<file path="config.mk">
export PLATFORM = asap7
export DESIGN_NAME = mem_port_arbiter
export DESIGN_NICKNAME = d
export VERILOG_FILES = /design/src/rtl/mem_port_arbiter.sv
export SDC_FILE = /design/constraint.sdc
export NUM_CORES = 1
export LEC_CHECK = 0
export ABC_AREA = 0
export BUFFER_PORTS_ARGS = -buffer_cell BUFx2_ASAP7_75t_R
export CELL_PAD_IN_SITES_DETAIL_PLACEMENT = 1
export CELL_PAD_IN_SITES_GLOBAL_PLACEMENT = 2
export CORE_MARGIN = 1.2
export CORE_UTILIZATION = 32
export CORNER = BC
export DETAILED_ROUTE_END_ITERATION = 8
export PLACE_DENSITY = 0.88
export SLEW_MARGIN = 25
export SYNTH_ARGS = -nofsm -noshare
export SYNTH_HDL_FRONTEND = slang
export SYNTH_SLANG_ARGS = --single-unit
</file>
<file path="constraint.sdc">
# times in ps, capacitances in fF
create_clock -name i_clk -period 240 [get_ports i_clk]
set_clock_uncertainty 5 [all_clocks]
set_input_delay 36 -clock i_clk [delete_from_list [all_inputs] [get_ports i_clk]]
set_output_delay 36 -clock i_clk [all_outputs]
set_load 0.5 [all_outputs]
</file>
<file path="src/rtl/mem_port_arbiter.sv">
`default_nettype none
// ============================================================================
// Module      : mem_port_arbiter
// Description : Shares one variable-latency memory port between instruction
//               fetch and data load/store, with a per-transaction timeout and
//               sticky error flag. Optional IF anti-starvation:
//               MEM_ARB_FAIRNESS_EN.
// Revision    : 1.0 - initial release
// ============================================================================
module mem_port_arbiter #(
    parameter int ADDR_W         = 32,
    parameter int DATA_W         = 32,
    parameter int TIMEOUT_CYCLES = 64,
    parameter int STARVE_LIMIT   = 4
) (
    input  logic              i_clk,
    input  logic              i_rst_l,
    input  logic              i_if_req,
    input  logic [ADDR_W-1:0] i_if_addr,
    output logic              o_if_done,
    output logic [DATA_W-1:0] o_if_rdata,
    input  logic              i_d_req,
    input  logic              i_d_we,
    input  logic [ADDR_W-1:0] i_d_addr,
    input  logic [DATA_W-1:0] i_d_wdata,
    output logic              o_d_done,
    output logic [DATA_W-1:0] o_d_rdata,
    output logic              o_mem_req,
    output logic              o_mem_we,
    output logic [ADDR_W-1:0] o_mem_addr,
    output logic [DATA_W-1:0] o_mem_wdata,
    input  logic              i_mem_ack,
    input  logic [DATA_W-1:0] i_mem_rdata,
    output logic              o_err
);

    localparam logic [1:0] S_IDLE = 2'd0;
    localparam logic [1:0] S_BUSY = 2'd1;
    localparam logic [1:0] S_RESP = 2'd2;

    localparam int TCNT_W = (TIMEOUT_CYCLES > 0) ? $clog2(TIMEOUT_CYCLES + 1) : 1;
    localparam logic [TCNT_W-1:0] TCNT_LIMIT = TCNT_W'(TIMEOUT_CYCLES);
    localparam logic [DATA_W-1:0] IF_NOP     = DATA_W'(32'h0000_0013);
    localparam logic [ADDR_W-1:0] ALIGN_MASK = ~ADDR_W'(3);

    logic [1:0]        state_q, state_d;
    logic              owner_d_q, owner_d_d;
    logic              mem_req_q, mem_req_d;
    logic              mem_we_q, mem_we_d;
    logic [ADDR_W-1:0] mem_addr_q, mem_addr_d;
    logic [DATA_W-1:0] mem_wdata_q, mem_wdata_d;
    logic              if_done_q, if_done_d;
    logic              d_done_q, d_done_d;
    logic [DATA_W-1:0] if_rdata_q, if_rdata_d;
    logic [DATA_W-1:0] d_rdata_q, d_rdata_d;
    logic              err_q, err_d;
    logic [TCNT_W-1:0] tcnt_q, tcnt_d;

    logic w_force_if;
    logic w_grant_d;
    logic w_grant_if;

    assign w_grant_d  = (state_q == S_IDLE) && i_d_req && !w_force_if;
    assign w_grant_if = (state_q == S_IDLE) && i_if_req && !w_grant_d;

`ifdef MEM_ARB_FAIRNESS_EN
    localparam int SCNT_W = (STARVE_LIMIT > 0) ? $clog2(STARVE_LIMIT + 1) : 1;
    localparam logic [SCNT_W-1:0] SCNT_LIMIT = SCNT_W'(STARVE_LIMIT);

    logic [SCNT_W-1:0] starve_q, starve_d;

    assign w_force_if = i_if_req && i_d_req && (starve_q == SCNT_LIMIT);

    // Counts D grants that jumped a waiting fetch; only evaluated in IDLE.
    always_comb begin
        starve_d = starve_q;
        if (state_q == S_IDLE) begin
            if (!i_if_req || w_grant_if) begin
                starve_d = '0;
            end else if (w_grant_d && (starve_q != SCNT_LIMIT)) begin
                starve_d = starve_q + 1'b1;
            end
        end
    end

    always_ff @(posedge i_clk or negedge i_rst_l) begin
        if (!i_rst_l) begin
            starve_q <= '0;
        end else begin
            starve_q <= starve_d;
        end
    end
`else
    // Strict data priority: the starvation limit has no effect in this build.
    assign w_force_if = (STARVE_LIMIT < 0);
`endif

    always_comb begin
        state_d     = state_q;
        owner_d_d   = owner_d_q;
        mem_req_d   = mem_req_q;
        mem_we_d    = mem_we_q;
        mem_addr_d  = mem_addr_q;
        mem_wdata_d = mem_wdata_q;
        if_done_d   = 1'b0;
        d_done_d    = 1'b0;
        if_rdata_d  = if_rdata_q;
        d_rdata_d   = d_rdata_q;
        err_d       = err_q;
        tcnt_d      = tcnt_q;

        case (state_q)
            S_IDLE: begin
                if (w_grant_d || w_grant_if) begin
                    owner_d_d   = w_grant_d;
                    mem_we_d    = w_grant_d & i_d_we;
                    mem_addr_d  = (w_grant_d ? i_d_addr : i_if_addr) & ALIGN_MASK;
                    mem_wdata_d = w_grant_d ? i_d_wdata : '0;
                    mem_req_d   = 1'b1;
                    tcnt_d      = '0;
                    state_d     = S_BUSY;
                end
            end
            S_BUSY: begin
                if (i_mem_ack) begin
                    mem_req_d = 1'b0;
                    state_d   = S_RESP;
                    if_done_d = !owner_d_q;
                    d_done_d  = owner_d_q;
                    if (!mem_we_q) begin
                        if (owner_d_q) begin
                            d_rdata_d = i_mem_rdata;
                        end else begin
                            if_rdata_d = i_mem_rdata;
                        end
                    end
                end else begin
                    tcnt_d = tcnt_q + 1'b1;
                    // Abandon the access; fetch gets a nop so the core keeps going.
                    if ((TIMEOUT_CYCLES != 0) && (tcnt_d == TCNT_LIMIT)) begin
                        mem_req_d = 1'b0;
                        err_d     = 1'b1;
                        state_d   = S_RESP;
                        if_done_d = !owner_d_q;
                        d_done_d  = owner_d_q;
                        if (owner_d_q) begin
                            d_rdata_d = '0;
                        end else begin
                            if_rdata_d = IF_NOP;
                        end
                    end
                end
            end
            S_RESP: begin
                state_d = S_IDLE;
            end
            default: begin
                state_d = S_IDLE;
            end
        endcase
    end

    always_ff @(posedge i_clk or negedge i_rst_l) begin
        if (!i_rst_l) begin
            state_q     <= S_IDLE;
            owner_d_q   <= 1'b0;
            mem_req_q   <= 1'b0;
            mem_we_q    <= 1'b0;
            mem_addr_q  <= '0;
            mem_wdata_q <= '0;
            if_done_q   <= 1'b0;
            d_done_q    <= 1'b0;
            if_rdata_q  <= '0;
            d_rdata_q   <= '0;
            err_q       <= 1'b0;
            tcnt_q      <= '0;
        end else begin
            state_q     <= state_d;
            owner_d_q   <= owner_d_d;
            mem_req_q   <= mem_req_d;
            mem_we_q    <= mem_we_d;
            mem_addr_q  <= mem_addr_d;
            mem_wdata_q <= mem_wdata_d;
            if_done_q   <= if_done_d;
            d_done_q    <= d_done_d;
            if_rdata_q  <= if_rdata_d;
            d_rdata_q   <= d_rdata_d;
            err_q       <= err_d;
            tcnt_q      <= tcnt_d;
        end
    end

    assign o_if_done   = if_done_q;
    assign o_if_rdata  = if_rdata_q;
    assign o_d_done    = d_done_q;
    assign o_d_rdata   = d_rdata_q;
    assign o_mem_req   = mem_req_q;
    assign o_mem_we    = mem_we_q;
    assign o_mem_addr  = mem_addr_q;
    assign o_mem_wdata = mem_wdata_q;
    assign o_err       = err_q;

endmodule
`default_nettype wire

</file>
**Yosys cells after proc, flatten, opt, wreduce, memory -nomap -nowiden**

Cells that the tools add are included.

- Eq/ne operators: 6
- Reduce and logical (&&, ||, !) cells: 16
- Bitwise logic cells: 3
- Add/sub/neg operators: 1
- Muxes and demuxes: 29

Operators with widths:

| kind | count |
|---|---|
| $mux 32 | 12 |
| $mux 7 | 2 |
| $pmux 7 s2 | 1 |
| $mux 1 | 9 |
| $reduce_and 3->1 | 3 |
| $reduce_and 4->1 | 2 |
| $add 7x1->7 const B | 1 |
| $eq 7x7->1 const B | 1 |
| $mux 2 | 3 |
| $ne 2x2->1 const B | 2 |
| $pmux 2 s2 | 1 |
| $reduce_and 2->1 | 2 |
| $reduce_bool 2->1 | 2 |
| $logic_and 1x1->1 | 3 |
| $ne 3x3->1 const B | 1 |
| $eq 2x1->1 const B | 1 |
| $logic_not 1->1 | 2 |
| $logic_not 2->1 | 1 |
| $ne 2x1->1 const B | 1 |
| $not 1->1 | 2 |
| $pmux 1 s2 | 1 |
| $and 1x1->1 | 1 |
| $logic_or 1x1->1 | 1 |

- Input bits: 134
- Word-level logic and storage cells: 67
- Flip-flop bits (word level): 141
- Output and inout bits: 133

**Logic depth before layout (Yosys ltp)**

Gate-level depths: netlist of the first run.

- Depth after elaboration: 7
- Mapped depth: 7
- Gate-level depth less buffers: 4

**Worst setup path before layout of the first run**

Ideal clock, no wire load.

- Kind: flip-flop to flip-flop
- Start: reg tcnt_q[0]
- End: reg if_rdata_q[2] (netlist: o_if_rdata[2])
- Stages on the path, launching flop included: 6
- Required time: 229.3 ps
- Data arrival time: 184.9 ps
- Library setup time: 5.7 ps
- Period minus slack after synthesis: 195.6 ps
- Path buffers: 1
- Slack: 44.4 ps
- Path through: DFFASRHQNx1 -> OR5x1 -> OR3x2 -> OA21x2 -> BUFx6f -> AO32x1

- Word-level cells in the longest chain between the ends: 4

RTL lines:

| item | RTL line | source |
|---|---|---|
| start, declared | 57 | `logic [TCNT_W-1:0] tcnt_q, tcnt_d;` |
| start signal, assigned | 189 | `tcnt_q <= tcnt_d;` |
| $add 7x1->7 | 138 | `tcnt_d = tcnt_q + 1'b1;` |
| $eq 7x7->1 | 140 | `if ((TIMEOUT_CYCLES != 0) && (tcnt_d == TCNT_LIMIT)) begin` |
| $reduce_bool 2->1 (no source line) | - |  |
| $reduce_and 4->1 (no source line) | - |  |
| end signal, assigned | 186 | `if_rdata_q <= if_rdata_d;` |
| end, declared | 54 | `logic [DATA_W-1:0] if_rdata_q, if_rdata_d;` |

Every way passes these cells.
A chain may end at the register's enable or synchronous reset.

**Worst setup path after layout of the first run**

- Start: reg tcnt_q[2]
- End: reg if_rdata_q[25] (netlist: o_if_rdata[25])

The elaborated chain is that of the path after synthesis.

==> impl_metrics.tcl, run 1 <==
set metrics [dict create \
    cp.depth 4 \
    final-setup-viol-count 0 \
    final_cell_mix "BUFx2, INVx1, DFFASRHQNx1, TIEHIx1, AO32x1" \
    async_flop_share_pct 100.0 \
    path_buf_inv 0 \
    ff2ff_path_depth 4 \
    cap_violations 0 \
    finalMaxSlewViolations 0 \
    cts_buffer_depth 2 \
    cts.sinks 141 \
    root_buffer "BUFx4" \
    syn_area_sq_um 90.75 \
    clk_pin_slew_ps 11 \
    synth_seq_cells 141 \
    grtUsagem4_pct 5.603 \
    drc 0 \
    via_count 8324 \
    hold_path_depth 4 \
    peakVddDrop_mv 6.453 \
    die_area_sq_um 370.1 \
    fin_cells 1317 \
    cts-buffers-inserted 17 \
    clk_latency_ps 60 \
    diodes 0 \
    fp.dieW_um 19.24 \
    synth_cell_types 27 \
    power.total_mw 4.245 \
    layout_min_cycle_time_ps 232.2 \
    timing.hold.ws_ps 4.732 \
    rows 61 \
    cellLeakagePower_nw 59.90 \
    grt_max_degree 58 \
    synthesis.instances 595 \
    nets 1316 \
    post_drt_wl_per_cell_um 2.173 \
    max_stage_delay_ps 50 \
    critPathArrivalTime_ps 283 \
    gp_congestion 0.5439 \
    powerDensity_nw_per_um2 31090 \
    ios 267 \
    m2_usage_pct 20.06 \
    hold_path.class "input port to flop" \
    grt_pass1_wl_um 4426 \
    dp_cells 1089 \
    crit_slowest_cell "DFFASRHQNx1" \
    grt-busiest-layer "M2" \
    path_class "flop to flop" \
    drt_iter0_drc 224 \
    end_kind "flop" \
    grt.total_usage_pct 9.453 \
    place_hpwl_um 1861 \
    layout-drive-gt1-share_pct 46.11 \
    worst_pin_slew_ps 171.9 \
    fmaxAchievable_ghz 4.306 \
    die-height_um 19.24 \
    h-tree-depth 4 \
    vias_per_cell 6.320 \
    outcome "complete, no violations" \
    grt_use_m3_pct 18.57 \
    syn_area_per_cell_sq_um 0.1525 \
    ys_seq_area_share_pct 58.90 \
    required_ps 290 \
    synthFlopType "DFFASRHQNx1" \
    cts_tree "done" \
    core_area_sq_um 276.6 \
    drt_first_pass_iters 4 \
    grt.overflow.total 0 \
    cp-start-kind "flop" \
    port_buffers 260 \
    cpLargestDelayFamily "compound AO/OA/AOI/OAI gates" \
    final_common_cell "BUFx2" \
    wl_um 2862 \
    initial_core_util_pct 32.81 \
    yosysWarningCount 1 \
    cp_max_fo 32 \
    finalHoldViolations 0 \
    area_growth_pct 50.45 \
    rsz0062_at_grt "false" \
    relSlewSlack_pct 46.28 \
    first_global_vias 8177 \
    ant_nets 0 \
    setup_tns_ps 0 \
    crit_chain "OR5x1, OR3x2, OA21x2, AO32x1" \
    fin_crit_sh_pct 96.77 \
]
[stage by stage]
step | util (%) | area [sq um] | setup slack (ps)
5_1_grt | 49.36 | 136.5 | 4.382
2_1_floorplan | - | 96.91 | 44.35
3_5_place_dp | 42.41 | 117.3 | 19.50
6_report | 49.36 | 136.5 | 7.758
3_3_place_gp | 42.41 | 117.3 | 18.94
4_1_cts | 49.33 | 136.5 | 12.90
[sequential cells by signal, indices dropped and copies added, names as in the netlist]
name,cells
o_err,1
o_if_rdata,32
o_mem_wdata,32
o_d_done,1
tcnt_q,7
o_d_rdata,32
o_mem_req,1
state_q,2
owner_d_q,1
o_mem_addr,30
o_if_done,1
o_mem_we,1
[timing repair]
action	4_1_cts	5_1_grt
gates resized for setup	0	0
setup buffers	0	0
endpoints found under the hold margin	146	1
hold buffers	195	1
[final cells by class]
class | count | area [sq um]
fill | 1978 | 140.1
tie | 143 | 6.255
timing repair buffer | 474 | 35.01
multi-input combinational | 233 | 25.81
tap | 122 | 3.558
clock buffer | 21 | 3.922
clock inverter | 11 | 1.006
sequential | 141 | 53.45
inverter | 172 | 7.523
[path summary, 6_finish.rpt]
| kind | slack [ps] | endpoint | start |
|---|---|---|---|
| worst max-delay path | 8 | o_if_rdata[25]$_DFFE_PN0P_ | tcnt_q[2]$_DFFE_PN0P_ |
| worst min register to register | 34 | o_mem_addr[16]$_DFFE_PN0P_ | o_mem_addr[16]$_DFFE_PN0P_ |
| min in group asynchronous | 11 | o_if_rdata[10]$_DFFE_PN0P_ | i_rst_l |
| worst min-delay path | 5 | owner_d_q$_DFFE_PN0P_ | i_if_req |
| worst max register to register | 8 | o_if_rdata[25]$_DFFE_PN0P_ | tcnt_q[2]$_DFFE_PN0P_ |
| max in group asynchronous | 136 | o_mem_addr[11]$_DFFE_PN0P_ | i_rst_l |
[per-layer routing]
metal,up-vias,wire (um)
M6,0,0
M5,0,99
M2,4495,993
M1,3034,-
M4,118,454
M7,-,0
M3,677,1314
[cells in the mapped netlist (2+ instances only)]
cell	count	area, sq um
INVx1	172	7.523
DFFASRHQNx1	141	53.45
AO32x1	94	10.96
BUFx2	39	2.843
AOI21x1	32	3.732
NAND2x1	32	2.799
OA211x2	31	3.616
AND3x1	7	0.6124
AND2x2	6	0.5249
BUFx6f	6	0.8748
AO21x1	4	0.3499
AOI22x1	4	0.5832
OR5x1	4	0.4666
OAI21x1	3	0.3499
OR3x1	3	0.2624
OR4x1	3	0.3062
BUFx3	2	0.1750
OA21x2	2	0.2041
OR2x2	2	0.1750
[worst min-delay path: stages]
cell and delay, ps:
BUFx2 11, BUFx2 15, NAND2x1 6, AO21x1 14
[where the power goes]
group	switching (mW)	internal, mW	leakage, nW
sequential	0.192	1.40	16.1
combinational	0.873	0.911	39.4
clock	0.389	0.479	4.44
[cells by family after synthesis]
family / after synthesis / synth area share (%)
AO/OA/AOI/OAI: 172 / 22.25
XOR/XNOR: 1 / 0.1767
buffers and inverters: 219 / 12.58
flip-flops: 141 / 58.90
other: 2 / 0.09640
AND/OR/NAND/NOR: 60 / 5.993
Power figures use the tool's default switching activity.
==> run 2, diff against run 1 <==
--- a/config.mk
+++ b/config.mk
@@ -6,14 +6,15 @@
 export NUM_CORES = 1
 export LEC_CHECK = 0
 export ABC_AREA = 0
-export BUFFER_PORTS_ARGS = -buffer_cell BUFx2_ASAP7_75t_R
+export BUFFER_PORTS_ARGS = -buffer_cell BUFx4_ASAP7_75t_R
 export CELL_PAD_IN_SITES_DETAIL_PLACEMENT = 1
 export CELL_PAD_IN_SITES_GLOBAL_PLACEMENT = 2
 export CORE_MARGIN = 1.2
-export CORE_UTILIZATION = 32
+export CORE_UTILIZATION = 33
 export CORNER = BC
+export CTS_BUF_LIST = BUFx8_ASAP7_75t_R
 export DETAILED_ROUTE_END_ITERATION = 8
-export PLACE_DENSITY = 0.88
+export PLACE_DENSITY = 0.9
 export SLEW_MARGIN = 25
 export SYNTH_ARGS = -nofsm -noshare
 export SYNTH_HDL_FRONTEND = slang
==> impl_metrics.tcl, run 2 (synthesized netlist as in run 1, its figures left out) <==
set metrics [dict create \
    worst_pin_slew_ps 110.2 \
    grt_max_degree 63 \
    rsz0062_at_grt "false" \
    clk_pin_slew_ps 15 \
    initial_core_util_pct 33.90 \
    gp_congestion 0.5167 \
    holdPathEnd "o_mem_wdata[31]$_DFFE_PN0P_" \
    h-tree-depth 4 \
    ant_nets 0 \
    root_buffer "BUFx8" \
    fill_cells 1756 \
    dp_cells 1083 \
    dp_slack_ps 18.17 \
    cts_buffer_depth 2 \
    fin_cells 1139 \
    nets 1140 \
    cp-start-kind "flop" \
    hp-start "i_d_wdata[31]" \
    r2r-start "tcnt_q[1]$_DFFE_PN0P_" \
    place_hpwl_um 1879 \
    via_count 7299 \
    core_area_sq_um 267.7 \
    outcome "complete, no violations" \
    finalMaxSlewViolations 0 \
    powerDensity_nw_per_um2 32250 \
    cellLeakagePower_nw 59.76 \
    fp.dieW_um 18.98 \
    peakVddDrop_mv 9.999 \
    hold_path.class "input port to flop" \
    required_ps 276 \
    grt.overflow.total 0 \
    worst_slack_ps 11.04 \
    worst_r2r_endpoint "o_if_rdata[22]$_DFFE_PN0P_" \
    crit_chain "OR5x1, OR3x2, OA21x2, AO32x1" \
    cts.sinks 141 \
    grt.total_usage_pct 8.337 \
    drt_first_pass_iters 5 \
    cts-buffers-inserted 17 \
    drc 0 \
    setup_tns_ps 0 \
    cts_tree "done" \
    cp.depth 4 \
    vias_per_cell 6.408 \
    crit_slowest_cell "DFFASRHQNx1" \
    cts_resized 0 \
    relSlewSlack_pct 65.57 \
    layout-drive-gt1-share_pct 36.80 \
    path_buf_inv 0 \
    ios 267 \
    die-height_um 18.98 \
    cpLargestDelayFamily "compound AO/OA/AOI/OAI gates" \
    port_buffers 260 \
    cp_max_fo 32 \
    timing.hold.ws_ps 2.254 \
    ff2ff_path_depth 4 \
    final_cell_mix "BUFx4, INVx1, DFFASRHQNx1, TIEHIx1, AO32x1" \
    critPathArrivalTime_ps 265 \
    r2r_setup_slack_ps 11 \
    final-setup-viol-count 0 \
    drt_iter0_drc 301 \
    fin_crit_sh_pct 95.40 \
    post_drt_wl_per_cell_um 2.191 \
    cap_violations 0 \
    finalHoldViolations 0 \
    first_global_vias 6932 \
    fmaxAchievable_ghz 4.368 \
    final_common_cell "BUFx4" \
    path_class "flop to flop" \
    diodes 0 \
    area_growth_pct 46.38 \
    die_area_sq_um 360.3 \
    wl_um 2495 \
    power.total_mw 4.284 \
    rows 60 \
    max_stage_delay_ps 54 \
    clk_latency_ps 48 \
    layout_min_cycle_time_ps 229.0 \
    hold_path_depth 2 \
    end_kind "flop" \
    grt_pass1_wl_um 3834 \
]
[run 2: cell types whose count changed in the layout (fill, tap and decap cells not counted), sizes merged]
cell / previous run / this run
BUF: 495 / 315
CKINVDC: 0 / 9
INV: 183 / 178
[run 2: cell type report]
type,count,area (sq um),share of cell area [%]
Inverter,172,7.523,5.663
Clock buffer,17,2.974,2.239
Sequential cell,141,53.45,40.24
Clock inverter,15,3.528,2.656
Tie cell,143,6.255,4.709
Multi-Input combinational cell,233,25.81,19.43
Tap cell,120,3.499,2.634
Timing Repair Buffer,298,29.80,22.43
[run 2: layer usage]
layer,vias to the layer above,GRT usage (%),share of wire [%],wire (um)
M1,2682,-,-,-
M4,110,6.233,17,419
M7,-,0,0,0
M3,539,14.87,43,1072
M2,3968,17.98,36,905
M6,0,0,0,0
M5,0,2.459,3.9,98
[run 2: how the worst max path moves through the flow]
| stage | from | to |
|---|---|---|
| 4_1_cts | tcnt_q[1]$_DFFE_PN0P_ | o_if_rdata[22]$_DFFE_PN0P_ |
| 3_5_place_dp | tcnt_q[1]$_DFFE_PN0P_ | o_if_rdata[12]$_DFFE_PN0P_ |
| 2_1_floorplan | tcnt_q[0]$_DFFE_PN0P_ | o_if_rdata[2]$_DFFE_PN0P_ |
| 5_1_grt | tcnt_q[1]$_DFFE_PN0P_ | o_if_rdata[22]$_DFFE_PN0P_ |
| 6_report | tcnt_q[1]$_DFFE_PN0P_ | o_if_rdata[22]$_DFFE_PN0P_ |
| 3_3_place_gp | tcnt_q[1]$_DFFE_PN0P_ | o_if_rdata[25]$_DFFE_PN0P_ |
[run 2: worst register-to-register path, delay by kind of cell, from the launching register on]
kind / cells / stage delay, ps
simple gates: 2 / 75
compound gates: 2 / 89
flops: 1 / 54
[run 2: report_power, final]
part           switching (mW)  internal (mW)  leakage (nW)  total (mW)
combinational           0.813           1.08          39.8        1.89
clock                   0.428          0.375          3.94       0.803
sequential              0.188           1.40          16.1        1.59
[run 2: timing repair]
action | 4_1_cts | 5_1_grt
setup buffers | 0 | 0
endpoints found under the hold margin | 31 | 19
hold buffers | 9 | 15
[run 2: metrics by stage]
step | utilization [%] | instance area, sq um
floorplan | - | 96.91
global placement | 46.54 | 124.6
detailed placement | 46.54 | 124.6
CTS | 49.22 | 131.7
global route | 49.62 | 132.8
finish | 49.62 | 132.8
==> run 3, diff against run 2 <==
--- a/config.mk
+++ b/config.mk
@@ -15,6 +15,7 @@
 export CTS_BUF_LIST = BUFx8_ASAP7_75t_R
 export DETAILED_ROUTE_END_ITERATION = 8
 export PLACE_DENSITY = 0.9
+export SETUP_SLACK_MARGIN = 20.0
 export SLEW_MARGIN = 25
 export SYNTH_ARGS = -nofsm -noshare
 export SYNTH_HDL_FRONTEND = slang
==> impl_metrics.tcl, run 3 (synthesized netlist as in run 1, its figures left out) <==
set metrics [dict create \
    cts_tree "done" \
    crit_slowest_cell "DFFASRHQNx1" \
    setup_tns_ps 0 \
    gp_congestion 0.5167 \
    place_hpwl_um 1879 \
    cts_buffer_depth 2 \
    initial_core_util_pct 33.90 \
    dp_cells 1083 \
    fin_cells 1143 \
    cp-start-kind "flop" \
    finalHoldViolations 0 \
    drt_iter0_drc 272 \
    root_buffer "BUFx8" \
    drc 0 \
    r2r-start "tcnt_q[2]$_DFFE_PN0P_" \
    cts.sinks 141 \
    cp_max_fo 16 \
    grt_pass1_wl_um 3891 \
    area_growth_pct 46.93 \
    clk_pin_slew_ps 15 \
    diodes 0 \
    drt_first_pass_iters 4 \
    cts-buffers-inserted 17 \
    nets 1144 \
    grt_max_degree 63 \
    crit_chain "OR5x1, OR3x2, OA21x2, AO32x1" \
    dp_slack_ps 18.17 \
    via_count 7441 \
    hold_path.class "input port to flop" \
    cts_resized 0 \
    rows 60 \
    grt.overflow.total 0 \
    die-height_um 18.98 \
    outcome "complete, no violations" \
    first_global_vias 6967 \
    h-tree-depth 4 \
    max_stage_delay_ps 51 \
    core_area_sq_um 267.7 \
    cellLeakagePower_nw 60.23 \
    layout_min_cycle_time_ps 214.2 \
    layout-drive-gt1-share_pct 37.05 \
    final_common_cell "BUFx4" \
    wl_um 2551 \
    ios 267 \
    end_kind "flop" \
    clk_latency_ps 48 \
    fin_crit_sh_pct 89.24 \
    powerDensity_nw_per_um2 32260 \
    cpLargestDelayFamily "simple AND/OR/NAND/NOR gates" \
    path_class "flop to flop" \
    fp.dieW_um 18.98 \
    final-setup-viol-count 0 \
    worst_slack_ps 25.82 \
    grt.total_usage_pct 8.489 \
    peakVddDrop_mv 10.01 \
    path_buf_inv 0 \
    port_buffers 260 \
    die_area_sq_um 360.3 \
    startpoint "tcnt_q[2]$_DFFE_PN0P_" \
    worst_pin_slew_ps 118.9 \
    required_ps 277 \
    fmaxAchievable_ghz 4.669 \
    relSlewSlack_pct 62.85 \
    cap_violations 0 \
    finalMaxSlewViolations 0 \
    vias_per_cell 6.510 \
    ant_nets 0 \
    hp-start "i_d_wdata[31]" \
    critPathArrivalTime_ps 251 \
    rsz0062_at_grt "false" \
    final_cell_mix "BUFx4, INVx1, DFFASRHQNx1, TIEHIx1, AO32x1" \
    post_drt_wl_per_cell_um 2.232 \
]
run 3: power by group:
part	switching, mW	internal [mW]	leakage, nW
Sequential	0.188	1.40	16.1
Combinational	0.822	1.09	40.2
Clock	0.428	0.375	3.94
Total	1.44	2.86	60.2
run 3: cell type report:
cell class                 count  area (sq um)
clock buffer                  17         2.974
fill                        1758         134.4
tap                          120         3.499
timing repair buffer         300         29.98
clock inverter                15         3.528
multi-input combinational    235         26.13
inverter                     172         7.523
tie                          143         6.255
sequential                   141         53.45
run 3: final timing paths:
check / endpoint / slack (ps) / depth (start not counted)
min in group asynchronous: o_d_rdata[13]$_DFFE_PN0P_ / 6 / 2
min reg2reg: o_mem_req$_DFFE_PN0P_ / 34 / 1
max: o_if_rdata[22]$_DFFE_PN0P_ / 26 / 4
max in group asynchronous: o_mem_addr[10]$_DFFE_PN0P_ / 148 / 3
max reg2reg: o_if_rdata[22]$_DFFE_PN0P_ / 26 / 4
min: o_mem_wdata[31]$_DFFE_PN0P_ / 2 / 2
run 3: through the flow:
| step | util (%) | cell area, sq um | total power [mW] | hold slack, ps |
|---|---|---|---|---|
| 6_report | 49.81 | 133.3 | 4.302 | 2.221 |
| 3_5_place_dp | 46.54 | 124.6 | 3.524 | 34.21 |
| 5_1_grt | 49.81 | 133.3 | 4.478 | 0.04604 |
| 3_3_place_gp | 46.54 | 124.6 | 3.499 | 33.13 |
| 4_1_cts | 49.34 | 132.1 | 4.334 | 0.1179 |
| 2_1_floorplan | - | 96.91 | 2.633 | 14.10 |
run 3: metal layers:
metal / GRT usage [%] / vias up / wire, um
M7: 0 / - / 0
M3: 15.20 / 554 / 1098
M1: - / 2695 / -
M4: 6.297 / 110 / 430
M5: 2.504 / 0 / 100
M2: 18.28 / 4082 / 922
M6: 0 / 0 / 0
run 3: what timing repair did:
| item | in CTS | in global routing |
|---|---|---|
| endpoints found under the setup margin | 60 | 18 |
| setup buffers | 0 | 2 |
| gates cloned | 2 | 0 |
| endpoints found under the hold margin | 31 | 19 |
| pin swaps | 2 | 2 |
| hold buffers | 9 | 15 |
